[config.mk]
export PLATFORM = ihp-sg13g2
export DESIGN_NAME = tail_lights_timer
export DESIGN_NICKNAME = d
export VERILOG_FILES = /design/src/rtl/tail_lights_timer.sv
export SDC_FILE = /design/constraint.sdc
export NUM_CORES = 1
export LEC_CHECK = 0
export ABC_AREA = 1
export BUFFER_PORTS_ARGS = -buffer_cell sg13g2_buf_4
export CAP_MARGIN = 40
export CORE_MARGIN = 20
export CORE_UTILIZATION = 60
export CTS_BUF_LIST = sg13g2_buf_16
export CTS_CLUSTER_DIAMETER = 120
export CTS_CLUSTER_SIZE = 5
export DETAILED_ROUTE_END_ITERATION = 12
export GPL_ROUTABILITY_DRIVEN = 0
export PLACE_DENSITY = 0.9
export SKIP_CTS_REPAIR_TIMING = 1
export SYNTH_ARGS = -nofsm -noshare
export SYNTH_HDL_FRONTEND = slang
export SYNTH_SLANG_ARGS = --single-unit
export TNS_END_PERCENT = 1
[constraint.sdc]
create_clock -name clk -period 1.65 [get_ports clk]
set_clock_uncertainty 0.05 [all_clocks]
set_input_delay 0.2475 -clock clk [delete_from_list [all_inputs] [get_ports clk]]
set_output_delay 0.2475 -clock clk [all_outputs]
set_load 0.02 [all_outputs]
[src/rtl/tail_lights_timer.sv]
// Dual-channel tail-light timer: a direction-sequence step timer and a hazard
// flash phase timer, each a prescaled tick counter with a sticky expiry flag.

module tail_lights_channel #(
  parameter int PRESCALE = 50000,
  parameter int PERIOD   = 250
) (
  input  logic       clk,
  input  logic       reset,
  input  logic       i_clear,
  input  logic       i_fast,
  output logic       o_interr,
  output logic [1:0] o_state
);

  localparam int PW = (PRESCALE > 1) ? $clog2(PRESCALE) : 1;
  localparam int TW = $clog2(PERIOD + 1);
  localparam logic [PW-1:0] PRE_MAX  = PW'(PRESCALE - 1);
  localparam logic [TW-1:0] LIM_SLOW = TW'(PERIOD);
  localparam logic [TW-1:0] LIM_FAST = TW'(PERIOD >> 1);

  typedef enum logic [1:0] {
    ST_CLEARED = 2'd0,
    ST_RUN     = 2'd1,
    ST_EXPIRED = 2'd2
  } state_t;

  state_t        r_state, w_state_nx;
  logic [PW-1:0] r_presc, w_presc_nx;
  logic [TW-1:0] r_tick,  w_tick_nx;
  logic          r_fast,  w_fast_nx;
  logic          r_interr, w_interr_nx;
  logic          w_wrap;
  logic [TW-1:0] w_limit;

  always_ff @(posedge clk or posedge reset) begin
    if (reset) begin
      r_state  <= ST_CLEARED;
      r_presc  <= '0;
      r_tick   <= '0;
      r_fast   <= 1'b0;
      r_interr <= 1'b0;
    end else begin
      r_state  <= w_state_nx;
      r_presc  <= w_presc_nx;
      r_tick   <= w_tick_nx;
      r_fast   <= w_fast_nx;
      r_interr <= w_interr_nx;
    end
  end

  // The edge that leaves CLEARED already counts as the first prescaler cycle,
  // so CLEARED and RUN share the counting path (counters are zero in CLEARED).
  always_comb begin
    w_state_nx  = r_state;
    w_presc_nx  = r_presc;
    w_tick_nx   = r_tick;
    w_fast_nx   = r_fast;
    w_interr_nx = r_interr;
    w_wrap      = (r_presc == PRE_MAX);
    w_limit     = r_fast ? LIM_FAST : LIM_SLOW;
    if (i_clear) begin
      w_state_nx  = ST_CLEARED;
      w_presc_nx  = '0;
      w_tick_nx   = '0;
      w_fast_nx   = i_fast;
      w_interr_nx = 1'b0;
    end else begin
      case (r_state)
        ST_CLEARED, ST_RUN: begin
          w_state_nx = ST_RUN;
          if (w_wrap) begin
            w_presc_nx = '0;
            w_tick_nx  = r_tick + TW'(1);
            if (r_tick + TW'(1) == w_limit) begin
              w_state_nx  = ST_EXPIRED;
              w_interr_nx = 1'b1;
            end
          end else begin
            w_presc_nx = r_presc + PW'(1);
          end
        end
        ST_EXPIRED: begin
          w_state_nx  = ST_EXPIRED;
          w_interr_nx = 1'b1;
        end
        default: begin
          w_state_nx  = ST_CLEARED;
          w_presc_nx  = '0;
          w_tick_nx   = '0;
          w_interr_nx = 1'b0;
        end
      endcase
    end
  end

  assign o_interr = r_interr;
  assign o_state  = r_state;

endmodule

module tail_lights_timer #(
  parameter int PRESCALE   = 50000,
  parameter int DIR_PERIOD = 250,
  parameter int HAZ_PERIOD = 500
) (
  input  logic       clk,
  input  logic       reset,
  input  logic       clear_timer_dir,
  input  logic       clear_timer_haz,
  input  logic       fast,
  output logic       interr_dir,
  output logic       interr_haz,
  output logic [1:0] o_dbg_state_dir,
  output logic [1:0] o_dbg_state_haz
);

  tail_lights_channel #(
    .PRESCALE (PRESCALE),
    .PERIOD   (DIR_PERIOD)
  ) u_dir (
    .clk      (clk),
    .reset    (reset),
    .i_clear  (clear_timer_dir),
    .i_fast   (fast),
    .o_interr (interr_dir),
    .o_state  (o_dbg_state_dir)
  );

  tail_lights_channel #(
    .PRESCALE (PRESCALE),
    .PERIOD   (HAZ_PERIOD)
  ) u_haz (
    .clk      (clk),
    .reset    (reset),
    .i_clear  (clear_timer_haz),
    .i_fast   (fast),
    .o_interr (interr_haz),
    .o_state  (o_dbg_state_haz)
  );

endmodule

[ihp-sg13g2_excerpts/config.mk]
# From ihp-sg13g2/config.mk (excerpt)
# A value set with ?= is a default, which the design's own settings replace.
export DONT_USE_CELLS += \
sg13g2_lgcp_1 \
sg13g2_sighold \
sg13g2_slgcp_1 \
sg13g2_dfrbp_2
export CORE_MARGIN ?= 17.5
export PLACE_DENSITY ?= 0.65
export MIN_ROUTING_LAYER    ?= Metal2
export MAX_ROUTING_LAYER    ?= Metal5
[ihp-sg13g2_excerpts/tech.lef]
# From ihp-sg13g2/lef/sg13g2_tech.lef (excerpt)
LAYER Metal1
  TYPE ROUTING ;
  DIRECTION HORIZONTAL ;
  PITCH 0.42 ;
  WIDTH 0.16 ;
END Metal1
LAYER Metal2
  TYPE ROUTING ;
  DIRECTION VERTICAL ;
  PITCH 0.48 ;
  WIDTH 0.20 ;
END Metal2
LAYER Metal3
  TYPE ROUTING ;
  DIRECTION HORIZONTAL ;
  PITCH 0.42 ;
  WIDTH 0.20 ;
END Metal3
LAYER Metal4
  TYPE ROUTING ;
  DIRECTION VERTICAL ;
  PITCH 0.48 ;
  WIDTH 0.20 ;
END Metal4
LAYER Metal5
  TYPE ROUTING ;
  DIRECTION HORIZONTAL ;
  PITCH 0.42 ;
  WIDTH 0.20 ;
END Metal5
# From ihp-sg13g2/lef/sg13g2_stdcell.lef (excerpt)
SITE CoreSite
  CLASS CORE ;
  SIZE 0.48 BY 3.78 ;
END CoreSite
[ihp-sg13g2_excerpts/setRC.tcl]
# From ihp-sg13g2/setRC.tcl (excerpt)
# Resistance in kohm and capacitance in pF, per um of wire. Final timing uses extracted values instead.
set_layer_rc -layer Metal2 -resistance 2.53519E-03 -capacitance 1.69121E-04
set_layer_rc -layer Metal3 -resistance 1.54329E-03 -capacitance 1.82832E-04
set_layer_rc -layer Metal4 -resistance 6.31424E-04 -capacitance 1.66454E-04
set_layer_rc -layer Metal5 -resistance 6.84051E-04 -capacitance 8.57431E-05
set_wire_rc -signal -resistance 2.07259E-03 -capacitance 1.73072E-04
set_wire_rc -clock -resistance 2.48603E-03 -capacitance 1.44812E-04
[ihp-sg13g2_excerpts/cells.lib]
/* Excerpt of the cell library that the flow read, with its values unchanged. Cells: for some kinds
   of gate, the type with the most total area after synthesis (run 1). Some cells of the worst setup
   path after layout (run 1) are included. Delay tables are given for some arcs of that path, cut to
   the rows and columns near its slews and loads. Further tables are examples, with their first few
   index points only. Everything else is left out. */
/* ihp-sg13g2/lib/sg13g2_stdcell_typ_1p20V_25C.lib */
library (sg13g2_stdcell_typ_1p20V_25C) {
  delay_model : table_lookup;
  capacitive_load_unit (1,pf);
  leakage_power_unit : "1pW";
  time_unit : "1ns";
  voltage_unit : "1V";
  input_threshold_pct_fall : 50;
  input_threshold_pct_rise : 50;
  nom_temperature : 25;
  nom_voltage : 1.2;
  output_threshold_pct_fall : 50;
  output_threshold_pct_rise : 50;
  slew_lower_threshold_pct_fall : 20;
  slew_lower_threshold_pct_rise : 20;
  slew_upper_threshold_pct_fall : 80;
  slew_upper_threshold_pct_rise : 80;
  operating_conditions (sg13g2_stdcell_typ_1p20V_25C) {
    process : 1;
    temperature : 25;
    voltage : 1.2;
  }
  lu_table_template (TIMING_DELAY_7x7ds1) {
    variable_1 : input_net_transition;
    variable_2 : total_output_net_capacitance;
  }
  power_lut_template (passive_POWER_7x1ds1) {
    variable_1 : input_transition_time;
  }
  cell (sg13g2_buf_1) {
    area : 7.2576;
    pin (X) {
      direction : "output";
      function : "A";
      timing () {
        related_pin : "A";
        timing_sense : positive_unate;
        timing_type : combinational;
        cell_fall (TIMING_DELAY_7x7ds1) {
          index_1 ("0.174, 0.3294, 0.6408");
          index_2 ("0.001, 0.0234, 0.039");
          values ( \
            "0.105421, 0.163464, 0.198522", \
            "0.132725, 0.194589, 0.229552", \
            "0.16867, 0.237272, 0.27227" \
          );
        }
      }
    }
    pin (A) {
      direction : "input";
      capacitance : 0.00226339;
      rise_capacitance : 0.00229273;
      fall_capacitance : 0.00223405;
    }
  }
  cell (sg13g2_dfrbpq_1) {
    area : 48.9888;
    cell_leakage_power : 510.516;
    pin (Q) {
      direction : "output";
      function : "IQ";
      timing () {
        related_pin : "CLK";
        timing_sense : non_unate;
        timing_type : rising_edge;
        cell_rise (TIMING_DELAY_7x7ds1) {
          index_1 ("0.0186, 0.0966");
          index_2 ("0.0234, 0.039, 0.0648");
          values ( \
            "0.221556, 0.264872, 0.336742", \
            "0.259702, 0.303134, 0.374646" \
          );
        }
      }
    }
    pin (CLK) {
      direction : "input";
      capacitance : 0.00276968;
      rise_capacitance : 0.00296935;
      fall_capacitance : 0.00253673;
      internal_power () {
        rise_power (passive_POWER_7x1ds1) {
          index_1 ("0.0186, 0.0966");
          values ( \
            "0.0110468, 0.0106605" \
          );
        }
      }
    }
    pin (D) {
      direction : "input";
      capacitance : 0.00141962;
      rise_capacitance : 0.00140953;
      fall_capacitance : 0.00142972;
    }
    pin (RESET_B) {
      direction : "input";
      capacitance : 0.00508666;
      rise_capacitance : 0.00509659;
      fall_capacitance : 0.00507838;
    }
    ff (IQ,IQN) {
      clear : "RESET_B'";
      clocked_on : "CLK";
      next_state : "D";
    }
  }
  cell (sg13g2_inv_1) {
    area : 5.4432;
    cell_leakage_power : 63.0032;
    pin (Y) {
      direction : "output";
      function : "!(A)";
    }
    pin (A) {
      direction : "input";
      capacitance : 0.00286745;
      rise_capacitance : 0.0029192;
      fall_capacitance : 0.00281571;
    }
  }
  cell (sg13g2_nand2_1) {
    area : 7.2576;
    pin (Y) {
      direction : "output";
      function : "!(A*B)";
      timing () {
        related_pin : "A";
        timing_sense : negative_unate;
        timing_type : combinational;
        cell_rise (TIMING_DELAY_7x7ds1) {
          index_1 ("0.0186, 0.0966");
          index_2 ("0.001, 0.0234, 0.039");
          values ( \
            "0.022718, 0.0868603, 0.130096", \
            "0.0437056, 0.129513, 0.174291" \
          );
        }
      }
    }
    pin (A) {
      direction : "input";
      capacitance : 0.00288593;
      rise_capacitance : 0.00292764;
      fall_capacitance : 0.00284422;
    }
    pin (B) {
      direction : "input";
      capacitance : 0.00297812;
      rise_capacitance : 0.00309603;
      fall_capacitance : 0.0028602;
    }
  }
  cell (sg13g2_nand3_1) {
    area : 9.072;
    pin (Y) {
      direction : "output";
      function : "!(A*B*C)";
      timing () {
        related_pin : "B";
        timing_sense : negative_unate;
        timing_type : combinational;
        cell_fall (TIMING_DELAY_7x7ds1) {
          index_1 ("0.0186, 0.0966, 0.174");
          index_2 ("0.001, 0.0234");
          values ( \
            "0.0533148, 0.188643", \
            "0.0793009, 0.223065", \
            "0.0964369, 0.254611" \
          );
        }
      }
    }
    pin (A) {
      direction : "input";
      capacitance : 0.00287977;
      rise_capacitance : 0.00291574;
      fall_capacitance : 0.0028438;
    }
    pin (B) {
      direction : "input";
      capacitance : 0.00300949;
      rise_capacitance : 0.00311491;
      fall_capacitance : 0.00290407;
    }
    pin (C) {
      direction : "input";
      capacitance : 0.00297917;
      rise_capacitance : 0.00310025;
      fall_capacitance : 0.00285809;
    }
  }
  cell (sg13g2_nor2_1) {
    area : 7.2576;
    cell_leakage_power : 82.9235;
    pin (Y) {
      direction : "output";
      function : "!(A+B)";
      timing () {
        related_pin : "B";
        timing_sense : negative_unate;
        timing_type : combinational;
        cell_fall (TIMING_DELAY_7x7ds1) {
          index_1 ("0.0966, 0.174");
          index_2 ("0.001, 0.0234, 0.039");
          values ( \
            "0.0431965, 0.119781, 0.157191", \
            "0.0545436, 0.154157, 0.198188" \
          );
        }
      }
    }
    pin (A) {
      direction : "input";
      capacitance : 0.00304068;
      rise_capacitance : 0.00301218;
      fall_capacitance : 0.00306918;
    }
    pin (B) {
      direction : "input";
      capacitance : 0.00291906;
      rise_capacitance : 0.00299277;
      fall_capacitance : 0.00284534;
    }
  }
}
* Word-level counts from Yosys, hierarchy flattened *
Cells that the tools add are included.

word-level totals
  word-level logic and storage cells = 66
  output and inout bits = 6
  input port bits = 5
  flip-flop bits (word level) = 57

cells by class
  reductions and logical operators = 8
  equality and inequality tests = 14
  add/sub/neg operators = 4
  muxes and demuxes = 30

operators by type and width
  kind                     count
  $mux W16                 4
  $pmux W16 S2             2
  $add A16 B1 Y16 const B  2
  $eq A16 B16 Y1 const B   2
  $mux W9                  3
  $mux W8                  3
  $pmux W9 S2              1
  $pmux W8 S2              1
  $mux W2                  6
  $ne A3 B2 Y1 const B     4
  $add A9 B1 Y9 const B    1
  $eq A9 B9 Y1             1
  $add A8 B1 Y8 const B    1
  $eq A8 B8 Y1             1
  $pmux W2 S2              2
  $reduce_and A2 Y1        4
  $mux W1                  6
  $eq A2 B1 Y1 const B     2
  $eq A2 B2 Y1 const B     2
  $logic_not A2 Y1         2
  $ne A2 B2 Y1 const B     2
  $pmux W1 S2              2
  $reduce_or A2 Y1         2

* Longest topological paths before layout *
Gate-level depths: netlist (run 1).

  word-level depth = 6
  gate-level depth with buffers = 11
  gate-level depth less buffers = 11

* Modules after synthesis *
Synthesis (run 1) repeated with hierarchy kept, for this count alone.

second synthesis, totals
  cell total of the unflattened synthesis = 356
  area, all modules = 5294.3 um^2

by module, submodules not included
  module                       area an instance (um^2)  cells each  instances  sequential area each (um^2)
  tail_lights_channel (u_haz)  2721.6                   186         1          1420.7
  tail_lights_channel (u_dir)  2572.7                   170         1          1371.7

* Worst setup path after synthesis (run 1) *
No wires, ideal clock.

  kind = register -> register
  from = register u_dir.r_presc[1]
  to = register u_dir.r_presc[12]
  slack = 0.479 ns
  data required time = 1.462 ns
  arrival time = 0.983 ns
  library setup time = 0.138 ns
  buffers on the path = 0
  stages on the path, launching flop included = 11
  period minus slack after synthesis = 1.171 ns
  path through = dfrbpq_1 nand2_2 nor2_2 inv_2 nor2_2 nand2_2 nor3_2 nand2_2 nor2_2 nand2_1 a221oi_1

between the ends
  cells in the longest elaborated chain, start to end = 4
  elaborated cells between the ends (all ways) = 5
  classes of those cells = 1 x add/sub; 1 x eq/ne; 3 x mux

ends and longest elaborated chain
  what                                               RTL line  source
  from (decl)                                        29        logic [PW-1:0] r_presc, w_presc_nx;
  from (signal assigned)                             45        r_presc <= w_presc_nx;
  $add A16 B1 Y16 or $eq A16 B16 Y1 (tied branches)  80, 60
  $mux W16 *                                         72        if (w_wrap) begin
  $pmux W16 S2 *                                     69        case (r_state)
  $mux W16 *                                         62        if (i_clear) begin

Mark *: on every way between the ends. The rest lies on a longest branch, timed or not.
A chain may end at the register's enable or synchronous reset.

* Worst setup path in the final report (run 1) *
  from = register u_dir.r_tick[0]
  to = register u_dir.r_interr (netlist: u_dir.o_interr)

between the ends
  cells in the longest elaborated chain, start to end = 4

ends and longest elaborated chain
  what                         RTL line  source
  from (decl)                  30        logic [TW-1:0] r_tick, w_tick_nx;
  from (signal assigned)       46        r_tick <= w_tick_nx;
  $add A8 B1 Y8                75        if (r_tick + TW'(1) == w_limit) begin
  $eq A8 B8 Y1                 75
  $ne A3 B2 Y1 (no line)       --
  $reduce_and A2 Y1 (no line)  --
  to (signal assigned)         48        r_interr <= w_interr_nx;
  to (decl)                    32        logic r_interr, w_interr_nx;

No other way between the ends.

* Use of the excerpt's cells after synthesis (run 1) *
cells by type
  cell              count  area of all instances (um^2)
  dfrbpq_1          57     2792.4
  nor2_1            42     304.8
  inv_1             51     277.6
  nand2_1           34     246.8
  nand3_1           18     163.3
  other types (22)  136    1397.1
  all cells         338    5181.9

* Slew, load and delay along the final worst setup path (run 1) *
With extracted wires. A load is pins plus wire; the timer also models wire resistance, so a delay can differ from the table's value at that load.

launch
  kind = register -> register
  launch clock arrival = 0.2068 ns

arcs
  cell      arc       edge in and out  wire delay to the input (ns)  input transition (ns)  load capacitance (pF)  arc delay (ns)  arrival at the output (ns)
  dfrbpq_1  CLK to Q  rise to rise     0.0000                        0.0217                 0.0236                 0.2236          0.4305
  nand3_1   B to Y    rise to fall     0.0001                        0.1019                 0.0198                 0.2020          0.6326
  buf_1     A to X    fall to fall     0.0002                        0.1859                 0.0104                 0.1320          0.7648
  nor2_1    B to Y    fall to rise     0.0002                        0.0452                 0.0176                 0.1443          0.9092
  nor2_1    B to Y    rise to fall     0.0004                        0.1603                 0.0088                 0.0860          0.9956
  nor2_1    B to Y    fall to rise     0.0002                        0.0593                 0.0163                 0.1422          1.1379
  nand3_1   B to Y    rise to fall     0.0003                        0.1517                 0.0041                 0.1128          1.2510
  nor2_1    B to Y    fall to rise     0.0000                        0.0926                 0.0056                 0.0865          1.3376
  nand3_1   C to Y    rise to fall     0.0001                        0.0744                 0.0148                 0.1615          1.4992
  nand2_2   A to Y    fall to rise     0.0003                        0.1431                 0.0129                 0.0717          1.5711
  nand2_2   A to Y    rise to fall     0.0000                        0.0562                 0.0169                 0.0759          1.6471
  nand2_1   A to Y    fall to rise     0.0004                        0.0686                 0.0118                 0.0736          1.7212

end of the path
  arrival time = 1.7214 ns
  data required time = 1.6780 ns
  slack = -0.0435 ns

==> impl_metrics.py, run 1 <==
metrics = {
    "finish": {
        "final_cell_area_um2": 6280,
        "final_layout_size_suffix_gt1_share_pct": 15.1,
        "antennaDiodeCount": 0,
        "utilization_pct": 78.0,
        "nNetsFinal": 391,
        "final_cell_mix": "inv_1 (58), dfrbpq_1 (57), nor2_1 (42), nand2_1 (33), nor3_1 (29)",
        "syn_to_final_growth_pct": 21.2,
        "fin_cells": 391,
        "final_common_cell": "inv_1",
    },
    "placed_design": {
        "dpl.hpwl_mm": 6.47,
        "portBuffers": 10,
        "dp_slack_ns": 0.224,
        "placed_area_um2": 5440,
        "place_inst": 363,
    },
    "synthesis": {
        "synth_cell_types": 27,
        "ys_seq_area_share_pct": 53.9,
        "syn_inst": 338,
        "synthTopCellsByArea": "dfrbpq_1 (54%), nor2_1 (5.9%), inv_1 (5.4%)",
        "ys_ff_latch": 57,
        "syn-num-nets": 343,
        "yosysTopAreaCell": "dfrbpq_1",
        "avgSynthCellArea_um2": 15.3,
        "yosysTopAreaCellShare_pct": 53.9,
        "synthesis.area_um2": 5180,
        "synthFlopType": "dfrbpq_1",
        "yosysWarnings": 1,
    },
    "pwr": {
        "p_switching_mw": 0.737,
        "power_frac_clock_pct": 47.1,
        "p_leak_nw": 171,
        "p_seq_share_pct": 47.3,
        "switching_share_pct": 17.2,
        "vdd_drop_max_mv": 10.7,
        "pwr_density_cell_nw_per_um2": 683,
        "power_mw": 4.29,
        "power_frac_comb_pct": 5.6,
        "internal-power_mw": 3.55,
    },
    "grt": {
        "grt_pass1_wl_mm": 16.4,
        "antenna_found_initial": 0,
        "overflow": 0,
        "grt_max_degree": 17,
        "grt_use_total_pct": 8.32,
        "grt_pass1_vias": 2581,
    },
    "floorplanning": {
        "dieArea_um2": 17700,
        "core_area_um2": 8050,
        "chipHeight_um": 133,
        "num_rows": 23,
        "io_pins": 11,
        "die_width_um": 133,
        "initial_core_util_pct": 64.3,
        "n_tap_cell": 0,
    },
    "timing": {
        "slew_viol_final": 0,
        "slew_headroom_pct": 90.2,
        "fmax_ghz": 0.591,
        "fin_crit_ns": 1.69,
        "drv_fanout": 1,
        "worst_pin_slew_ns": 0.246,
        "fin_crit_sh_pct": 103,
        "hold_viol_final": 0,
        "finalWorstSetupSlack_ns": -0.0435,
        "setup_viol": 1,
    },
    "setup_path": {
        "cp_common_cell": "nor2_1",
        "critical_path_peak_fanout": 4,
        "start_kind": "register",
        "worstPathCellList": "nand3_1 > buf_1 > nor2_1 > nor2_1 > nor2_1 > nand3_1 > nor2_1 > nand3_1 > nand2_2 > nand2_2 > nand2_1",
        "slowest_delay_ns": 0.22,
        "cp.arrival_ns": 1.72,
        "critPathKind": "reg2reg",
        "cpMaxStageDelayCell": "dfrbpq_1",
        "crit_family": "simple AND/OR/NAND/NOR gates",
        "cp.required_ns": 1.68,
        "crit_path_end_kind": "register",
        "crit_buf_inv": 1,
    },
    "detailed_routing": {
        "via_count": 2747,
        "drc": 0,
        "route.metal3.wl_mm": 4.29,
        "ant_nets": 0,
        "routedWlPerCell_um": 28.2,
        "drt_iter0_markers": 271,
        "dr.pass1.iters": 4,
        "via_per_inst": 7.03,
        "drt_wl_total_mm": 11.0,
        "drt-metal2-wl_mm": 5.32,
        "dr_wl_metal4_mm": 1.42,
    },
    "clocking": {
        "cts.sinks": 57,
        "h-tree-depth": 4,
        "root_buffer": "buf_16",
        "cts_tree": "done",
        "clockBufferDepth": 2,
        "cts_buffers": 17,
        "clkTransAtPathRegs_ns": 0.02,
        "clock_latency_ns": 0.21,
    },
    "run_status": {
        "outcome": "finished, violations left",
        "violations": "max-fanout violations, negative setup slack",
    },
    "worst_hold_path": {
        "min_path_type": "in2reg",
    },
    "run": {
        "maxCapViolations": 0,
    },
}
[routing by layer]
metal / global-route usage (%) / vias to the layer above / share of wire [%]
Metal1: - / 1259 / -
Metal2: 23.1 / 1279 / 48
Metal3: 11.3 / 207 / 39
Metal4: 0.482 / 2 / 13
Metal5: 0 / - / 0.073
[per-stage QoR]
stage                     hold WS (ns)  setup TNS [ns]
after global routing             0.141          -0.183
final                            0.159         -0.0435
after detailed placement         0.250               0
after floorplan                  0.214               0
after global placement           0.226               0
after CTS                        0.144               0
[cell type report]
cell class,instances,area (um2)
clock inverter,7,38.1
clock buffer,17,771
timing repair buffer,30,294
fill,255,1770
multi-input combinational,225,2070
sequential,57,2790
inverter,55,310
[cells in the mapped netlist (all sizes together) (3+ instances only)]
master  instances
nand2b          3
nand4           7
and2            3
nand2          45
inv            55
nor3           33
o21ai          18
a221oi          4
a21oi          18
dfrbpq         57
and3            4
nor2b          10
nor2           51
nand3          18
xnor2           4
[state kept, by name, indices dropped and copies added (netlist names)]
| signal | cells |
|---|---|
| u_haz.o_interr | 1 |
| u_dir.r_presc | 16 |
| u_dir.r_fast | 1 |
| u_haz.r_tick | 9 |
| u_dir.r_tick | 8 |
| u_haz.r_fast | 1 |
| u_haz.r_presc | 16 |
| u_haz.o_state | 2 |
| u_dir.o_state | 2 |
| u_dir.o_interr | 1 |
[worst min-delay path, cell delays in order]
cell and delay [ns]:
buf_4 0.06, nand2_1 0.03, o21ai_1 0.04
[final timing paths]
| check | cells past startpoint | slack [ns] | to | startpoint |
|---|---|---|---|---|
| worst max-delay path | 11 | -0.04 | u_dir.o_interr | u_dir.r_tick[0] |
| worst min-delay path | 3 | 0.16 | u_dir.r_fast | fast |
| worst max register to register | 11 | -0.04 | u_dir.o_interr | u_dir.r_tick[0] |
| worst min register to register | 2 | 0.26 | u_dir.r_presc[13] | u_dir.r_presc[13] |
| max in group asynchronous | 4 | 0.78 | u_haz.o_state[0] | reset |
| min in group asynchronous | 2 | 0.29 | u_dir.r_presc[10] | reset |
[kinds of logic (layout without fill, tap and decap cells)]
family / after synthesis / in the layout / share of synthesized area [%]
simple gates: 178 / 178 / 30.6
flops: 57 / 57 / 53.9
buf+inv: 56 / 109 / 6.16
compound gates: 41 / 41 / 7.63
xor+xnor: 5 / 5 / 1.40
mux: 1 / 1 / 0.350
[power by group through the flow]
stage / registers [mW] / logic [mW] / clock network, mW
3_5_place_dp: 2.04 / 0.217 / 0
2_1_floorplan: 2.04 / 0.127 / 0
6_report: 2.03 / 0.239 / 2.02
3_3_place_gp: 2.03 / 0.206 / 0
5_1_grt: 2.03 / 0.257 / 2.09
4_1_cts: 2.03 / 0.228 / 2.03
No activity file was read; power rests on OpenSTA's default activity.
==> run 2: changes to the inputs <==
--- a/config.mk
+++ b/config.mk
@@ -5,11 +5,10 @@
 export SDC_FILE = /design/constraint.sdc
 export NUM_CORES = 1
 export LEC_CHECK = 0
-export ABC_AREA = 1
+export ABC_AREA = 0
 export BUFFER_PORTS_ARGS = -buffer_cell sg13g2_buf_4
-export CAP_MARGIN = 40
 export CORE_MARGIN = 20
-export CORE_UTILIZATION = 60
+export CORE_UTILIZATION = 61
 export CTS_BUF_LIST = sg13g2_buf_16
 export CTS_CLUSTER_DIAMETER = 120
 export CTS_CLUSTER_SIZE = 5
==> run 2 against run 1 <==
The flow finishes with violations (max-fanout violations). Maximum frequency grew 16%. Total power shrank 6.4%. Clock power is essentially flat. Sequential share of layout area fell by 3.0 points. Global-route usage decreased by 0.55 points. Hold slack got worse by 0.012 ns. Flip-flop and latch count unchanged. First-iteration DRC count is 6.6% lower. Via count is 1.1% higher. Largest power group is now the clock network.
==> impl_metrics.py, run 2 <==
metrics = {
    "finish": {
        "fin_cells": 407,
        "antennaDiodeCount": 0,
        "syn_to_final_growth_pct": 19.3,
        "final_common_cell": "dfrbpq_1",
        "final_layout_size_suffix_gt1_share_pct": 8.35,
        "reg_top3": "u_dir.r_presc (16), u_haz.r_presc (16), u_haz.r_tick (9)",
        "final_cell_mix": "dfrbpq_1 (57), nor2_1 (37), inv_1 (33), o21ai_1 (32), buf_1 (28)",
        "nNetsFinal": 407,
    },
    "setup_path": {
        "ff2ff_setup_slack_ns": 0.18,
        "critPathKind": "reg2reg",
        "worstSetupStartpoint": "u_haz.r_presc[7]",
        "start_kind": "register",
        "critical_path_peak_fanout": 7,
        "cp.arrival_ns": 1.50,
        "reg2reg_depth": 6,
        "r2r_start": "u_haz.r_presc[7]",
        "crit_path_end_kind": "register",
        "r2r-end": "u_haz.r_tick[8]",
        "cp.required_ns": 1.69,
    },
    "timing": {
        "fin_crit_ns": 1.47,
        "slew_viol_final": 0,
        "setup_viol": 0,
        "fin_crit_sh_pct": 88.8,
        "finalSetupTns_ns": 0,
        "worst_pin_slew_ns": 0.297,
        "drv_fanout": 1,
        "fmax_ghz": 0.682,
        "rsz0062_at_grt": "no",
        "hold_viol_final": 0,
        "slew_headroom_pct": 88.2,
    },
    "pwr": {
        "internal-power_mw": 3.42,
        "p_leak_nw": 175,
        "vdd_drop_max_mv": 5.45,
        "p_switching_mw": 0.593,
        "switching_share_pct": 14.8,
        "p_seq_share_pct": 47.6,
        "pwr_density_cell_nw_per_um2": 596,
        "power_frac_clock_pct": 50.1,
        "power_frac_comb_pct": 2.2,
    },
    "detailed_routing": {
        "drc": 0,
        "drt_wl_total_mm": 9.74,
        "dr_wl_metal4_um": 613,
        "ant_nets": 0,
        "route.metal3.wl_mm": 3.59,
        "drt_iter0_markers": 253,
        "via_count": 2776,
        "drt-metal2-wl_mm": 5.50,
        "routedWlPerCell_um": 23.9,
        "dr.pass1.iters": 4,
        "via_per_inst": 6.82,
    },
    "floorplanning": {
        "dieArea_um2": 18500,
        "chipHeight_um": 136,
        "io_pins": 11,
        "initial_core_util_pct": 64.8,
        "core_area_um2": 8710,
        "die_width_um": 136,
        "n_tap_cell": 0,
        "num_rows": 24,
    },
    "clocking": {
        "cts_tree": "done",
        "clkTransAtPathRegs_ns": 0.02,
        "clockBufferDepth": 2,
        "cts.sinks": 57,
        "clock_latency_ns": 0.21,
        "h-tree-depth": 4,
        "root_buffer": "buf_16",
        "cts_buffers": 17,
    },
    "synthesis": {
        "synthFlopType": "dfrbpq_1",
        "syn_inst": 355,
        "avgSynthCellArea_um2": 15.9,
        "ys_seq_area_share_pct": 49.5,
        "synth_cell_types": 31,
        "yosysWarnings": 1,
        "synthTopCellsByArea": "dfrbpq_1 (49%), o21ai_1 (5.1%), nor2_1 (4.8%)",
        "yosysTopAreaCellShare_pct": 49.5,
        "ys_ff_latch": 57,
        "synthesis.area_um2": 5640,
        "post-synth-top-count-cell": "dfrbpq_1",
        "syn-num-nets": 360,
        "ys_top_cells_by_count": "dfrbpq_1 (57), nor2_1 (37), o21ai_1 (32)",
        "yosysTopAreaCell": "dfrbpq_1",
    },
    "placed_design": {
        "portBuffers": 10,
        "place_inst": 383,
        "dpl.hpwl_mm": 6.96,
    },
    "grt": {
        "grt_max_degree": 17,
        "antenna_found_initial": 0,
        "grt_pass1_wl_mm": 16.0,
        "grt_use_total_pct": 7.77,
        "overflow": 0,
        "grt_pass1_vias": 2582,
    },
    "worst_hold_path": {
        "holdPathEnd": "u_dir.r_presc[1]",
        "hp-start": "clear_timer_dir",
        "min_path_type": "in2reg",
        "min_path_cells": 2,
    },
    "run_status": {
        "violations": "max-fanout violations",
        "outcome": "finished, violations left",
    },
    "run": {
        "maxCapViolations": 0,
    },
}
-- run 2: worst max-delay path: stages, from the launching register on --
cell	delay (ns)
dfrbpq_1	0.22
nor3_1	0.15
and4_1	0.27
buf_1	0.17
nand4_1	0.22
a221oi_1	0.20
nand2b_1	0.08
-- run 2: area by class of cell --
class | instances | area (um2)
Clock buffer | 17 | 771
Timing Repair Buffer | 40 | 367
Clock inverter | 7 | 38.1
Inverter | 26 | 142
Sequential cell | 57 | 2790
Multi-Input combinational cell | 260 | 2630
Fill cell | 340 | 1970
-- run 2: kinds of logic after synthesis --
logic type	Yosys count	synth area share [%]
AOI/OAI and AO/OA	70	12.5
xor gates and xnor gates	21	5.40
DFF	57	49.5
buffers and inverters	38	4.21
and+or+nand+nor	164	26.8
muxes	5	1.61
-- run 2: how the worst max path moves through the flow --
stage                                    to  slack, ns  cells after the start
final                       u_haz.r_tick[8]       0.18                      6
after detailed placement    u_haz.r_tick[3]       0.16                      6
after global placement      u_haz.r_tick[3]       0.23                      6
after CTS                   u_haz.r_tick[3]       0.13                      6
after global routing      u_dir.r_presc[13]       0.06                      5
after floorplan              u_dir.o_interr       0.15                      1
-- run 2: stage by stage --
stage / instance area (um2) / power, mW / hold WS, ns / setup WS (ns) / util, %
3_3_place_gp: 5910 / 2.01 / 0.246 / 0.227 / 67.9
3_5_place_dp: 5910 / 2.01 / 0.254 / 0.161 / 67.9
2_1_floorplan: 5640 / 1.98 / 0.229 / 0.145 / -
6_report: 6740 / 4.02 / 0.147 / 0.185 / 77.3
4_1_cts: 6720 / 4.03 / 0.130 / 0.126 / 77.2
5_1_grt: 6740 / 4.10 / 0.127 / 0.0633 / 77.3
-- run 2: power groups by stage --
stage	Combinational, mW	Sequential, mW	Clock, mW
after floorplan	0.0566	1.92	0
after global placement	0.0856	1.92	0
after detailed placement	0.0886	1.93	0
after CTS	0.0899	1.91	2.03
after global routing	0.100	1.91	2.09
final	0.0900	1.91	2.01
-- run 2: layer usage --
metal | track usage, % | share of wire, % | vias to the layer above
Metal3 | 10.1 | 37 | 129
Metal4 | 0.206 | 6.3 | 5
Metal2 | 22.4 | 56 | 1241
Metal1 | - | - | 1401
Metal5 | 0 | 0.34 | -
